File: config.mk
export PLATFORM = ihp-sg13g2
export DESIGN_NAME = text_pixel_serializer
export DESIGN_NICKNAME = d
export VERILOG_FILES = /design/src/rtl/text_pixel_serializer.sv
export SDC_FILE = /design/constraint.sdc
export NUM_CORES = 1
export LEC_CHECK = 0
export BUFFER_PORTS_ARGS = -buffer_cell sg13g2_buf_1
export CAP_MARGIN = 20
export CORE_ASPECT_RATIO = 0.6
export CORE_MARGIN = 20
export CORE_UTILIZATION = 40
export DETAILED_ROUTE_END_ITERATION = 10
export GPL_TIMING_DRIVEN = 0
export SLEW_MARGIN = 20
export SYNTH_ARGS = -nofsm -noshare
export SYNTH_HDL_FRONTEND = slang
export SYNTH_SLANG_ARGS = --single-unit
export TNS_END_PERCENT = 1
File: constraint.sdc
create_clock -name clk -period 2.3 [get_ports clk]
set_input_delay 0.23 -clock clk [delete_from_list [all_inputs] [get_ports clk]]
set_output_delay 0.23 -clock clk [all_outputs]
set_load 0.01 [all_outputs]
File: src/rtl/text_pixel_serializer.sv
// Text-mode pixel serialiser: one-deep character holding register feeding a
// column shifter, with a registered colour-index output stage and underrun flag.
module text_pixel_serializer #(
  parameter int unsigned FONT_WIDTH   = 8,
  parameter int unsigned CHAR_WIDTH   = 9,
  parameter bit          STRETCH_EN   = 1'b1,
  parameter logic [2:0]  STRETCH_MSBS = 3'b110
) (
  input  logic                  clk,
  input  logic                  reset,
  input  logic                  enable,
  input  logic                  load_valid,
  output logic                  load_ready,
  input  logic [FONT_WIDTH-1:0] font_data,
  input  logic [7:0]            attribute_data,
  input  logic [2:0]            char_msbs,
  input  logic                  cursor_active,
  input  logic                  blink_state,
  input  logic                  extended_bg_colours,
  input  logic                  underrun_clear,
  output logic [3:0]            colour_index,
  output logic                  pixel_valid,
  output logic                  char_start,
  output logic                  underrun
);

  localparam int unsigned PAD_W = CHAR_WIDTH - FONT_WIDTH;
  localparam int unsigned COL_W = (CHAR_WIDTH > 1) ? $clog2(CHAR_WIDTH) : 1;
  localparam logic [COL_W-1:0]      LAST_COL = COL_W'(CHAR_WIDTH - 1);
  localparam logic [CHAR_WIDTH-1:0] PAD_MASK = ~({CHAR_WIDTH{1'b1}} << PAD_W);

  // Holding register
  logic                  hold_full_q,   hold_full_d;
  logic [FONT_WIDTH-1:0] hold_font_q,   hold_font_d;
  logic [7:0]            hold_attr_q,   hold_attr_d;
  logic [2:0]            hold_msbs_q,   hold_msbs_d;
  logic                  hold_cursor_q, hold_cursor_d;

  // Shifter
  logic                  sh_valid_q,  sh_valid_d;
  logic [COL_W-1:0]      sh_col_q,    sh_col_d;
  logic [CHAR_WIDTH-1:0] sh_pix_q,    sh_pix_d;
  logic [7:0]            sh_attr_q,   sh_attr_d;
  logic                  sh_cursor_q, sh_cursor_d;

  // Output stage
  logic       underrun_q,    underrun_d;
  logic [3:0] colour_q,      colour_d;
  logic       pixel_valid_q, pixel_valid_d;
  logic       char_start_q,  char_start_d;

  logic                  boundary;
  logic                  transfer;
  logic                  accept;
  logic                  stretch;
  logic [CHAR_WIDTH-1:0] load_img;
  logic                  pix;
  logic                  fg_on;
  logic [3:0]            bg_colour;

  always_comb begin
    boundary   = enable & (~sh_valid_q | (sh_col_q == LAST_COL));
    transfer   = boundary & hold_full_q;
    load_ready = ~hold_full_q | transfer;
    accept     = load_valid & load_ready;
  end

  // Glyph sits left-justified in the cell; padding columns optionally repeat
  // the rightmost glyph column so box-drawing lines join across cells.
  always_comb begin
    stretch  = STRETCH_EN && (hold_msbs_q == STRETCH_MSBS);
    load_img = CHAR_WIDTH'(hold_font_q) << PAD_W;
    if (stretch && hold_font_q[0]) begin
      load_img = load_img | PAD_MASK;
    end
  end

  always_comb begin
    hold_full_d   = hold_full_q;
    hold_font_d   = hold_font_q;
    hold_attr_d   = hold_attr_q;
    hold_msbs_d   = hold_msbs_q;
    hold_cursor_d = hold_cursor_q;
    if (accept) begin
      hold_full_d   = 1'b1;
      hold_font_d   = font_data;
      hold_attr_d   = attribute_data;
      hold_msbs_d   = char_msbs;
      hold_cursor_d = cursor_active;
    end else if (transfer) begin
      hold_full_d   = 1'b0;
    end
  end

  always_comb begin
    sh_valid_d  = sh_valid_q;
    sh_col_d    = sh_col_q;
    sh_pix_d    = sh_pix_q;
    sh_attr_d   = sh_attr_q;
    sh_cursor_d = sh_cursor_q;
    if (boundary) begin
      if (hold_full_q) begin
        sh_valid_d  = 1'b1;
        sh_col_d    = '0;
        sh_pix_d    = load_img;
        sh_attr_d   = hold_attr_q;
        sh_cursor_d = hold_cursor_q;
      end else begin
        sh_valid_d  = 1'b0;
      end
    end else if (enable) begin
      sh_pix_d = sh_pix_q << 1;
      sh_col_d = sh_col_q + COL_W'(1);
    end
  end

  // Clear wins over a set landing on the same edge.
  always_comb begin
    underrun_d = underrun_q | (boundary & ~hold_full_q & sh_valid_q);
    if (underrun_clear) begin
      underrun_d = 1'b0;
    end
  end

  always_comb begin
    pix       = sh_pix_q[CHAR_WIDTH-1];
    fg_on     = sh_cursor_q
              | (~sh_attr_q[7] & pix)
              | (~extended_bg_colours & sh_attr_q[7] & blink_state & pix)
              | (extended_bg_colours & pix);
    bg_colour = extended_bg_colours ? sh_attr_q[7:4] : {1'b0, sh_attr_q[6:4]};
    pixel_valid_d = enable & sh_valid_q;
    char_start_d  = pixel_valid_d & (sh_col_q == '0);
    colour_d      = '0;
    if (pixel_valid_d) begin
      colour_d = fg_on ? sh_attr_q[3:0] : bg_colour;
    end
  end

  always_ff @(posedge clk or negedge reset) begin
    if (!reset) begin
      hold_full_q   <= 1'b0;
      hold_font_q   <= '0;
      hold_attr_q   <= '0;
      hold_msbs_q   <= '0;
      hold_cursor_q <= 1'b0;
      sh_valid_q    <= 1'b0;
      sh_col_q      <= '0;
      sh_pix_q      <= '0;
      sh_attr_q     <= '0;
      sh_cursor_q   <= 1'b0;
      underrun_q    <= 1'b0;
      colour_q      <= '0;
      pixel_valid_q <= 1'b0;
      char_start_q  <= 1'b0;
    end else begin
      hold_full_q   <= hold_full_d;
      hold_font_q   <= hold_font_d;
      hold_attr_q   <= hold_attr_d;
      hold_msbs_q   <= hold_msbs_d;
      hold_cursor_q <= hold_cursor_d;
      sh_valid_q    <= sh_valid_d;
      sh_col_q      <= sh_col_d;
      sh_pix_q      <= sh_pix_d;
      sh_attr_q     <= sh_attr_d;
      sh_cursor_q   <= sh_cursor_d;
      underrun_q    <= underrun_d;
      colour_q      <= colour_d;
      pixel_valid_q <= pixel_valid_d;
      char_start_q  <= char_start_d;
    end
  end

  assign colour_index = colour_q;
  assign pixel_valid  = pixel_valid_q;
  assign char_start   = char_start_q;
  assign underrun     = underrun_q;

endmodule

==> results by group, run 1 <==
Synth
  • Simple-gate share of the synthesized area: 14.94%
  • Post-Syn Nets: 278
  • Gate count of the mapped netlist: 251
  • Main combinational cell family by area after synthesis: compound AO/OA/AOI/OAI gates
  • Netlist cell types: 23
  • Flops & latches, synth: 51
  • Sequential share of the synthesized area: 57.31%
  • XOR/XNOR Fraction of Synth Area: 0%
  • Mux cell area share after synthesis: 4.579%
  • Mapped Avg Cell Area: 17.37 um2
  • Post-Syn Area: 4360 um2
  • Ys Warns: 1
  • Compound-Gate Fraction of Synth Area: 17.13%

Floorplanning
  • Initial Utilization: 42.91%
  • Well Taps: 0
  • CORE AREA: 10160 um2
  • Site Rows: 20
  • Die height: 120.9 um
  • IO Pins: 35
  • Die area: 21130 um2
  • Die X: 174.8 um

Finish
  • Nets: 343
  • Final Instance Count excl. Fillers: 319
  • Reg area: 2498 um2
  • Filler Cells Inserted: 598
  • Multi-input gate area: 1598 um2
  • Share of layout cells above drive strength 1: 4.389%
  • Fin area: 4910 um2
  • Area grow syn2layout: 12.61%
  • Leading cell type in the layout, fill and taps excluded: buf_1
  • Ant. Diodes: 0
  • Commonest cells after routing, fill and taps aside: buf_1, dfrbpq_1, inv_1, o21ai_1, nand2_1

Placement
  • Post-DP HPWL: 6.479 mm
  • Port bufs: 34
  • Post-Place Cell Area: 4752 um2
  • GP Congestion: 0.5076
  • Worst Setup Slack post-DPL: 0.7995 ns
  • Placed Cells: 305

Timing
  • Worst Tran Pin Value: 0.2651 ns
  • Fin crit period: 1.409 ns
  • RSZ-0062 raised after global routing: no
  • Setup TNS: 0 ns
  • Max Clock Freq: 709.6 MHz
  • Fin worst setup slack: 0.8908 ns
  • Max-fanout violation count: 0
  • Final setup vio count: 0
  • Period utilization: 61.27%
  • Slew headroom: 89.43%
  • Clock skew: 0.002665 ns
  • Final Hold Vio Count: 0
  • Max-slew violations: 0

Power and ir drop
  • P_leak: 349.0 nW
  • Worst vdd ir: 3.497 mV
  • Power Dens Cells: 487.0 nW/um2

Setup path
  • Top Family by Delay on Critical Path: simple AND/OR/NAND/NOR gates
  • Critical path buffer and inverter count: 2
  • Worst Setup End Kind: flop
  • Worst path slowest cell: dfrbpq_1
  • R2R Setup Slk: 0.89 ns
  • Critical Path, Cell by Cell: nor3_1 > a21oi_1 > nor2_2 > buf_8 > buf_1 > mux2_1
  • Critical Path AT: 1.53 ns
  • CP startpoint kind: flop
  • Worst setup path category: flop to flop
  • Required time of the critical path: 2.42 ns
  • CP Max Fanout: 8
  • Slowest stage delay, CP: 0.25 ns

Clock tree
  • Clk sinks: 51
  • # Post-CTS Setup Buffers: 0
  • Resized cells post-CTS: 0
  • Clock transition at path regs: 0.05 ns
  • H-tree lvl count: 3
  • CTS buffer count: 9
  • CTS tree: built
  • Clock tree buffer depth: 2
  • Count of hold-fix buffers inserted at cts: 0
  • Worst-skew pair later-pin latency: 0.23 ns
  • CTS root buffer: buf_4

GRT
  • Initial antenna violation count: 0
  • Global-route wire length before repair: 13.26 mm
  • Largest net degree at the start of global routing: 9
  • Gr ovfl total: 0
  • Vias in the first global route: 2087
  • Overall routing resource usage: 5.552%

Routing
  • Final ANT Viol Nets: 0
  • Avg Vias per Cell: 6.154
  • Routed wire length per instance: 25.70 um
  • Drt total wl: 8.198 mm
  • Initial DRC count: 84
  • Post-route DRC: 0
  • Pre-antenna DRT Iters: 4
  • Vias: 1963

Hold path
  • Hold Path Class: primary input to flop

Run status
  • Status: finished clean

Job
  • MaxCap Viol Count: 0
state kept, by name (all words and copies together) (netlist names):
| name | count |
|---|---|
| char_start | 1 |
| colour_index | 4 |
| hold_attr_q | 8 |
| hold_cursor_q | 1 |
| hold_font_q | 8 |
| hold_full_q | 1 |
| hold_msbs_q | 3 |
| pixel_valid | 1 |
| sh_attr_q | 8 |
| sh_col_q | 4 |
| sh_cursor_q | 1 |
| sh_pix_q | 9 |
| sh_valid_q | 1 |
| underrun | 1 |
power breakdown:
part / internal (mW) / total (mW) / switching (mW)
Clock: 0.151 / 0.341 / 0.190
Combinational: 0.163 / 0.344 / 0.181
Sequential: 1.57 / 1.71 / 0.133
Total: 1.89 / 2.39 / 0.504
Yosys cell counts:
cell | instances | area (um2)
a21o_1 | 1 | 12.70
a21oi_1 | 8 | 72.58
a221oi_1 | 9 | 130.6
a22oi_1 | 23 | 249.5
and2_1 | 23 | 208.7
buf_1 | 10 | 72.58
buf_2 | 2 | 18.14
buf_8 | 1 | 23.59
dfrbpq_1 | 51 | 2498
inv_1 | 26 | 141.5
inv_2 | 1 | 7.258
mux2_1 | 11 | 199.6
nand2_1 | 24 | 174.2
nand2b_1 | 1 | 9.072
nand3_1 | 6 | 54.43
nand4_1 | 3 | 32.66
nor2_1 | 8 | 58.06
nor2_2 | 1 | 10.89
nor2b_1 | 5 | 45.36
nor3_1 | 4 | 36.29
o21ai_1 | 31 | 281.2
or2_1 | 1 | 9.072
or3_1 | 1 | 12.70
per-layer routing:
layer / share of wire [%] / vias up / global-route usage, % / wire length (um)
Metal1: - / 1048 / - / -
Metal2: 48 / 899 / 12.71 / 3929
Metal5: 0 / - / 0 / 0
Metal4: 0.57 / 0 / 0 / 47
Metal3: 52 / 16 / 9.860 / 4222
final cells by class:
| type | count | area share, % |
|---|---|---|
| Sequential cell | 51 | 50.89 |
| Buffer | 13 | 2.328 |
| Multi-Input combinational cell | 160 | 32.56 |
| Timing Repair Buffer | 54 | 7.982 |
| Clock inverter | 5 | 0.5543 |
| Clock buffer | 9 | 2.661 |
| Inverter | 27 | 3.030 |
cell families (layout without fill, tap and decap cells):
group,Yosys count,count (layout)
simple gates,77,77
flops,51,51
buf+inv,40,108
mux,11,11
compound gates,72,72
through the flow:
step | util [%] | total power [mW] | hold slack, ns
after detailed placement | 46.77 | 2.069 | 0.2790
after CTS | 48.32 | 2.405 | 0.09691
after global placement | 45.34 | 2.046 | 0.2753
after global routing | 48.32 | 2.498 | 0.08984
after floorplan | - | 1.919 | 0.2673
final | 48.32 | 2.391 | 0.1071
worst register-to-register path: stages, from the launching register on:
cell	delay [ns]
dfrbpq_1	0.25
nor3_1	0.18
a21oi_1	0.14
nor2_2	0.23
buf_8	0.15
buf_1	0.16
mux2_1	0.19
worst paths after layout:
path                       cells after the start            from     endpoint
hold reg to reg                                2        underrun     underrun
setup reg to reg                               6     sh_col_q[0]  sh_cursor_q
max in group asynchronous                      4           reset  sh_pix_q[4]
setup / recovery                               6     sh_col_q[0]  sh_cursor_q
hold / removal                                 2  underrun_clear     underrun
min in group asynchronous                      2           reset     underrun
No activity file was read; power rests on OpenSTA's default activity.
==> run 2, diff against run 1 <==
clock period = 1.4 ns   (was 2.3 ns; I/O delays follow)
==> results by group, run 2 (synthesis gave the netlist of run 1 again) <==
GRT
  • Vias in the first global route: 2087 (unchanged)
  • Overall routing resource usage: 5.552% (unchanged)
  • Global-route wire length before repair: 13.26 mm (unchanged)
  • Largest net degree at the start of global routing: 9 (unchanged)
  • Initial antenna violation count: 0 (unchanged)
  • Gr ovfl total: 0 (unchanged)

Floorplanning
  • Die X: 174.8 um (unchanged)
  • CORE AREA: 10160 um2 (unchanged)
  • Site Rows: 20 (unchanged)
  • IO Pins: 35 (unchanged)
  • Initial Utilization: 42.91% (unchanged)
  • Die area: 21130 um2 (unchanged)
  • Well Taps: 0 (unchanged)
  • Die height: 120.9 um (unchanged)

Clock tree
  • CTS buffer count: 9 (unchanged)
  • H-tree lvl count: 3 (unchanged)
  • CTS tree: built
  • Clock transition at path regs: 0.05 ns (about the same)
  • CTS root buffer: buf_4
  • Clock tree buffer depth: 2 (unchanged)
  • Clk sinks: 51 (unchanged)
  • Worst-skew pair later-pin latency: 0.23 ns (about the same)

Timing
  • Clock skew: 0.002308 ns (-0.0003569 ns)
  • Period utilization: 93.65% (+32 points)
  • RSZ-0062 raised after global routing: no
  • Final setup vio count: 0 (unchanged)
  • Fin crit period: 1.311 ns (-0.09810 ns)
  • Max-fanout violation count: 0 (unchanged)
  • Worst Tran Pin Value: 0.2336 ns (-0.03149 ns)
  • Max-slew violations: 0 (unchanged)
  • Max Clock Freq: 762.7 MHz (+7.5%)
  • Fin worst setup slack: 0.08893 ns (-0.8019 ns)
  • Slew headroom: 90.68% (+1.3 points)
  • Final Hold Vio Count: 0 (unchanged)

Routing
  • Vias: 1988 (+1.3%)
  • Routed wire length per instance: 25.30 um (-1.5%)
  • Pre-antenna DRT Iters: 4 (unchanged)
  • Initial DRC count: 66 (-21%)
  • Post-route DRC: 0 (unchanged)
  • Avg Vias per Cell: 6.117 (-0.60%)
  • Drt total wl: 8.224 mm (+0.32%)
  • Final ANT Viol Nets: 0 (unchanged)

Job
  • MaxCap Viol Count: 0 (unchanged)

Run status
  • Status: finished clean

Finish
  • Fin area: 4966 um2 (+1.1%)
  • Finished Core Util: 48.88% (+0.55 points)
  • Largest Register: sh_pix_q
  • Share of layout cells above drive strength 1: 4.923% (+0.53 points)
  • Final Instance Count excl. Fillers: 325 (+1.9%)
  • Ant. Diodes: 0 (unchanged)
  • Nets: 349 (+1.7%)
  • Area grow syn2layout: 13.90%
  • Commonest cells after routing, fill and taps aside: buf_1, dfrbpq_1, inv_1, o21ai_1, nand2_1
  • Max FFs per register: 9 (unchanged)
  • Leading cell type in the layout, fill and taps excluded: buf_1

Power and ir drop
  • P_leak: 345.0 nW (-1.1%)
  • Power Total: 3.935 mW (+65%)
  • Worst vdd ir: 5.746 mV (+64%)
  • Power Dens Cells: 792.4 nW/um2 (+63%)

Setup path
  • Critical path buffer and inverter count: 2 (unchanged)
  • Critical Path AT: 1.43 ns (-0.10 ns)
  • R2r startpoint: sh_col_q[0]
  • Worst Setup End Kind: flop
  • Worst path slowest cell: dfrbpq_1
  • Worst setup path category: flop to flop
  • Setup crit start: sh_col_q[0]
  • Top Family by Delay on Critical Path: simple AND/OR/NAND/NOR gates
  • CP Max Fanout: 8 (unchanged)
  • Required time of the critical path: 1.52 ns (-0.90 ns)
  • Critical Path, Cell by Cell: nor3_1 > a21oi_1 > nor2_2 > buf_8 > buf_1 > mux2_1
  • Slowest stage delay, CP: 0.25 ns (about the same)
  • CP startpoint kind: flop

Placement
  • Placed Cells: 305 (unchanged)
  • Port bufs: 34 (unchanged)
  • Post-DP HPWL: 6.479 mm (unchanged)
  • Post-Place Cell Area: 4752 um2 (unchanged)
  • Worst Setup Slack post-DPL: -0.01053 ns (-0.8100 ns)
  • GP Congestion: 0.5076 (unchanged)

Hold path
  • Hold Path Class: primary input to flop
  • Worst hold start: extended_bg_colours
[run 2: worst reg2reg max path, stage delays in order, from the launching register on]
cell and delay, ns:
dfrbpq_1 0.25, nor3_1 0.17, a21oi_1 0.13, nor2_2 0.17, buf_8 0.13, buf_1 0.16
mux2_1 0.19
[run 2: cell type report]
cell class / instances / area [um2]
buffer: 13 / 114.3
clock buffer: 9 / 130.6
multi-input combinational: 160 / 1598
timing repair buffer: 60 / 448.2
fill: 600 / 5195
sequential: 51 / 2498
clock inverter: 5 / 27.22
inverter: 27 / 148.8
[run 2: worst paths after layout]
check	cells after the start	end	slack [ns]
max	6	sh_cursor_q	0.09
min	3	colour_index[3]	0.10
max reg2reg	6	sh_cursor_q	0.09
min reg2reg	2	underrun	0.29
max in group asynchronous	4	sh_pix_q[4]	0.63
min in group asynchronous	2	underrun	0.22
[run 2: repair_timing]
action,4_1_cts,5_1_grt
setup endpoints to repair,0,25
hold endpoints to repair,0,1
hold buffers,0,1
resized for setup,0,1
setup buffers,0,5
[run 2: metal layers]
layer,track usage (%),vias up,routed length (um)
Metal5,0,-,0
Metal4,0,0,27
Metal3,9.860,12,4237
Metal2,12.71,916,3959
Metal1,-,1060,-
[run 2: where the power goes]
part	switching (mW)	internal, mW
Clock	0.312	0.248
Combinational	0.298	0.272
Sequential	0.220	2.58
Total	0.831	3.10
[run 2: through the flow]
step           hold WS [ns]  setup TNS (ns)
3_3_place_gp         0.2560          -11.18
2_1_floorplan        0.1927               0
5_1_grt              0.1007               0
3_5_place_dp         0.2598        -0.01053
6_report             0.1045               0
4_1_cts            0.006911               0
==> run 3, diff against run 2 <==
GPL_TIMING_DRIVEN = default   (was 0)
==> results by group, run 3 (synthesis gave the netlist of run 1 again) <==
Job
  • MaxCap Viol Count: 0 (unchanged)

Clock tree
  • Worst-skew pair later-pin latency: 0.24 ns (about the same)
  • Resized cells post-CTS: 0 (unchanged)
  • CTS tree: built
  • CTS root buffer: buf_4
  • # Post-CTS Setup Buffers: 0 (unchanged)
  • H-tree lvl count: 3 (unchanged)
  • Clk sinks: 51 (unchanged)
  • Clock tree buffer depth: 2 (unchanged)
  • Count of hold-fix buffers inserted at cts: 0 (unchanged)
  • CTS buffer count: 9 (unchanged)
  • Clock transition at path regs: 0.05 ns (about the same)

GRT
  • Global-route wire length before repair: 12.93 mm (-2.4%)
  • Initial antenna violation count: 0 (unchanged)
  • Overall routing resource usage: 5.533% (-0.019 points)
  • Gr ovfl total: 0 (unchanged)
  • Vias in the first global route: 2066 (-1.0%)
  • Largest net degree at the start of global routing: 9 (unchanged)

Timing
  • Fin worst setup slack: 0.1334 ns (+0.04446 ns)
  • Final Hold Vio Count: 0 (unchanged)
  • Max Clock Freq: 789.5 MHz (+3.5%)
  • Max-slew violations: 0 (unchanged)
  • Final setup vio count: 0 (unchanged)
  • Fin crit period: 1.267 ns (-0.04446 ns)
  • Clock skew: 0.008014 ns (+0.005706 ns)
  • Period utilization: 90.47% (-3.2 points)
  • Setup TNS: 0 ns (unchanged)
  • Slew headroom: 87.81% (-2.9 points)
  • RSZ-0062 raised after global routing: no
  • Worst Tran Pin Value: 0.3057 ns (+0.07207 ns)
  • Max-fanout violation count: 0 (unchanged)
  • WHS: 0.09885 ns (-0.005656 ns)

Finish
  • Reg area: 2498 um2 (unchanged)
  • Max FFs per register: 9 (unchanged)
  • Ant. Diodes: 0 (unchanged)
  • Area grow syn2layout: 12.11%
  • Nets: 336 (-3.7%)
  • Multi-input gate area: 1598 um2 (unchanged)
  • Largest Register: sh_pix_q
  • Commonest cells after routing, fill and taps aside: buf_1, dfrbpq_1, inv_1, o21ai_1, nand2_1
  • Leading cell type in the layout, fill and taps excluded: buf_1
  • Share of layout cells above drive strength 1: 5.449% (+0.53 points)
  • Filler Cells Inserted: 603 (+0.50%)

Routing
  • Drt total wl: 8.017 mm (-2.5%)
  • Pre-antenna DRT Iters: 4 (unchanged)
  • Routed wire length per instance: 25.70 um (+1.5%)
  • Post-route DRC: 0 (unchanged)
  • Vias: 1915 (-3.7%)
  • Avg Vias per Cell: 6.138 (+0.34%)
  • Final ANT Viol Nets: 0 (unchanged)
  • Initial DRC count: 103 (+56%)

Floorplanning
  • Initial Utilization: 42.91% (unchanged)
  • Well Taps: 0 (unchanged)
  • Die area: 21130 um2 (unchanged)
  • Die height: 120.9 um (unchanged)
  • IO Pins: 35 (unchanged)
  • Die X: 174.8 um (unchanged)
  • CORE AREA: 10160 um2 (unchanged)
  • Site Rows: 20 (unchanged)

Setup path
  • CP startpoint kind: flop
  • Worst Setup End Kind: flop
  • Critical Path AT: 1.38 ns (-0.05 ns)
  • Worst setup path category: flop to flop
  • CP Max Fanout: 8 (unchanged)
  • Required time of the critical path: 1.52 ns (about the same)

Run status
  • Status: finished clean

Power and ir drop
  • Internal power: 3.102 mW (about the same)
  • Seq pwr share: 71.3% (about the same)
  • P_leak: 350.0 nW (+1.5%)
  • Worst vdd ir: 10.50 mV (+83%)
  • Power Total: 3.922 mW (-0.32%)
  • Power Dens Cells: 802.4 nW/um2 (+1.3%)
  • Sw frac: 20.91% (-0.20 points)
  • Clock power frac: 14.3% (about the same)
  • Sw power: 0.8202 mW (-1.3%)
  • Comb pwr share: 14.4% (about the same)

Placement
  • GP Congestion: 0.5095 (+0.37%)
  • Port bufs: 34 (unchanged)
  • Post-DP HPWL: 6.278 mm (-3.1%)
  • Worst Setup Slack post-DPL: 0.1604 ns (+0.1710 ns)

Hold path
  • Hold Path Class: primary input to flop
-- run 3: stage by stage --
step                      area, um2  utilization (%)  std cells
after floorplan                4360                -        251
after global placement         4714            46.39        297
after detailed placement       4714            46.39        297
after CTS                      4872            47.95        311
after global routing           4888            48.11        312
final                          4888            48.11        312
-- run 3: path summary, 6_finish.rpt --
check / slack [ns] / start / endpoint / cells after the start
setup / recovery: 0.13 / sh_col_q[1] / hold_font_q[0] / 6
hold / removal: 0.1 / extended_bg_colours / colour_index[3] / 3
setup reg to reg: 0.13 / sh_col_q[1] / hold_font_q[0] / 6
hold reg to reg: 0.29 / underrun / underrun / 2
max in group asynchronous: 0.79 / reset / sh_attr_q[1] / 3
min in group asynchronous: 0.19 / reset / hold_msbs_q[1] / 1
-- run 3: per-layer routing --
metal	GRT usage, %	wire (um)	up-vias
Metal4	0	101	0
Metal2	11.51	3552	872
Metal3	10.67	4364	15
Metal1	-	-	1028
Metal5	0	0	-
-- run 3: layout make-up --
| cell class | count | area share (%) |
|---|---|---|
| Clock inverter | 5 | 0.5568 |
| Multi-Input combinational cell | 160 | 32.70 |
| Timing Repair Buffer | 60 | 9.911 |
| Inverter | 27 | 3.044 |
| Clock buffer | 9 | 2.673 |
| Sequential cell | 51 | 51.11 |
-- run 3: power by group through the flow --
| stage | logic (mW) | clock network [mW] | registers [mW] |
|---|---|---|---|
| after CTS | 0.563 | 0.574 | 2.81 |
| final | 0.564 | 0.561 | 2.80 |
| after global routing | 0.642 | 0.630 | 2.84 |
| after detailed placement | 0.559 | 0 | 2.83 |
| after floorplan | 0.402 | 0 | 2.75 |
| after global placement | 0.553 | 0 | 2.83 |
-- run 3: worst max-delay path, stage by stage, from the launching register on --
cell	delay, ns
dfrbpq_1	0.24
or3_1	0.22
o21ai_1	0.13
buf_1	0.19
buf_1	0.21
a22oi_1	0.11
o21ai_1	0.05
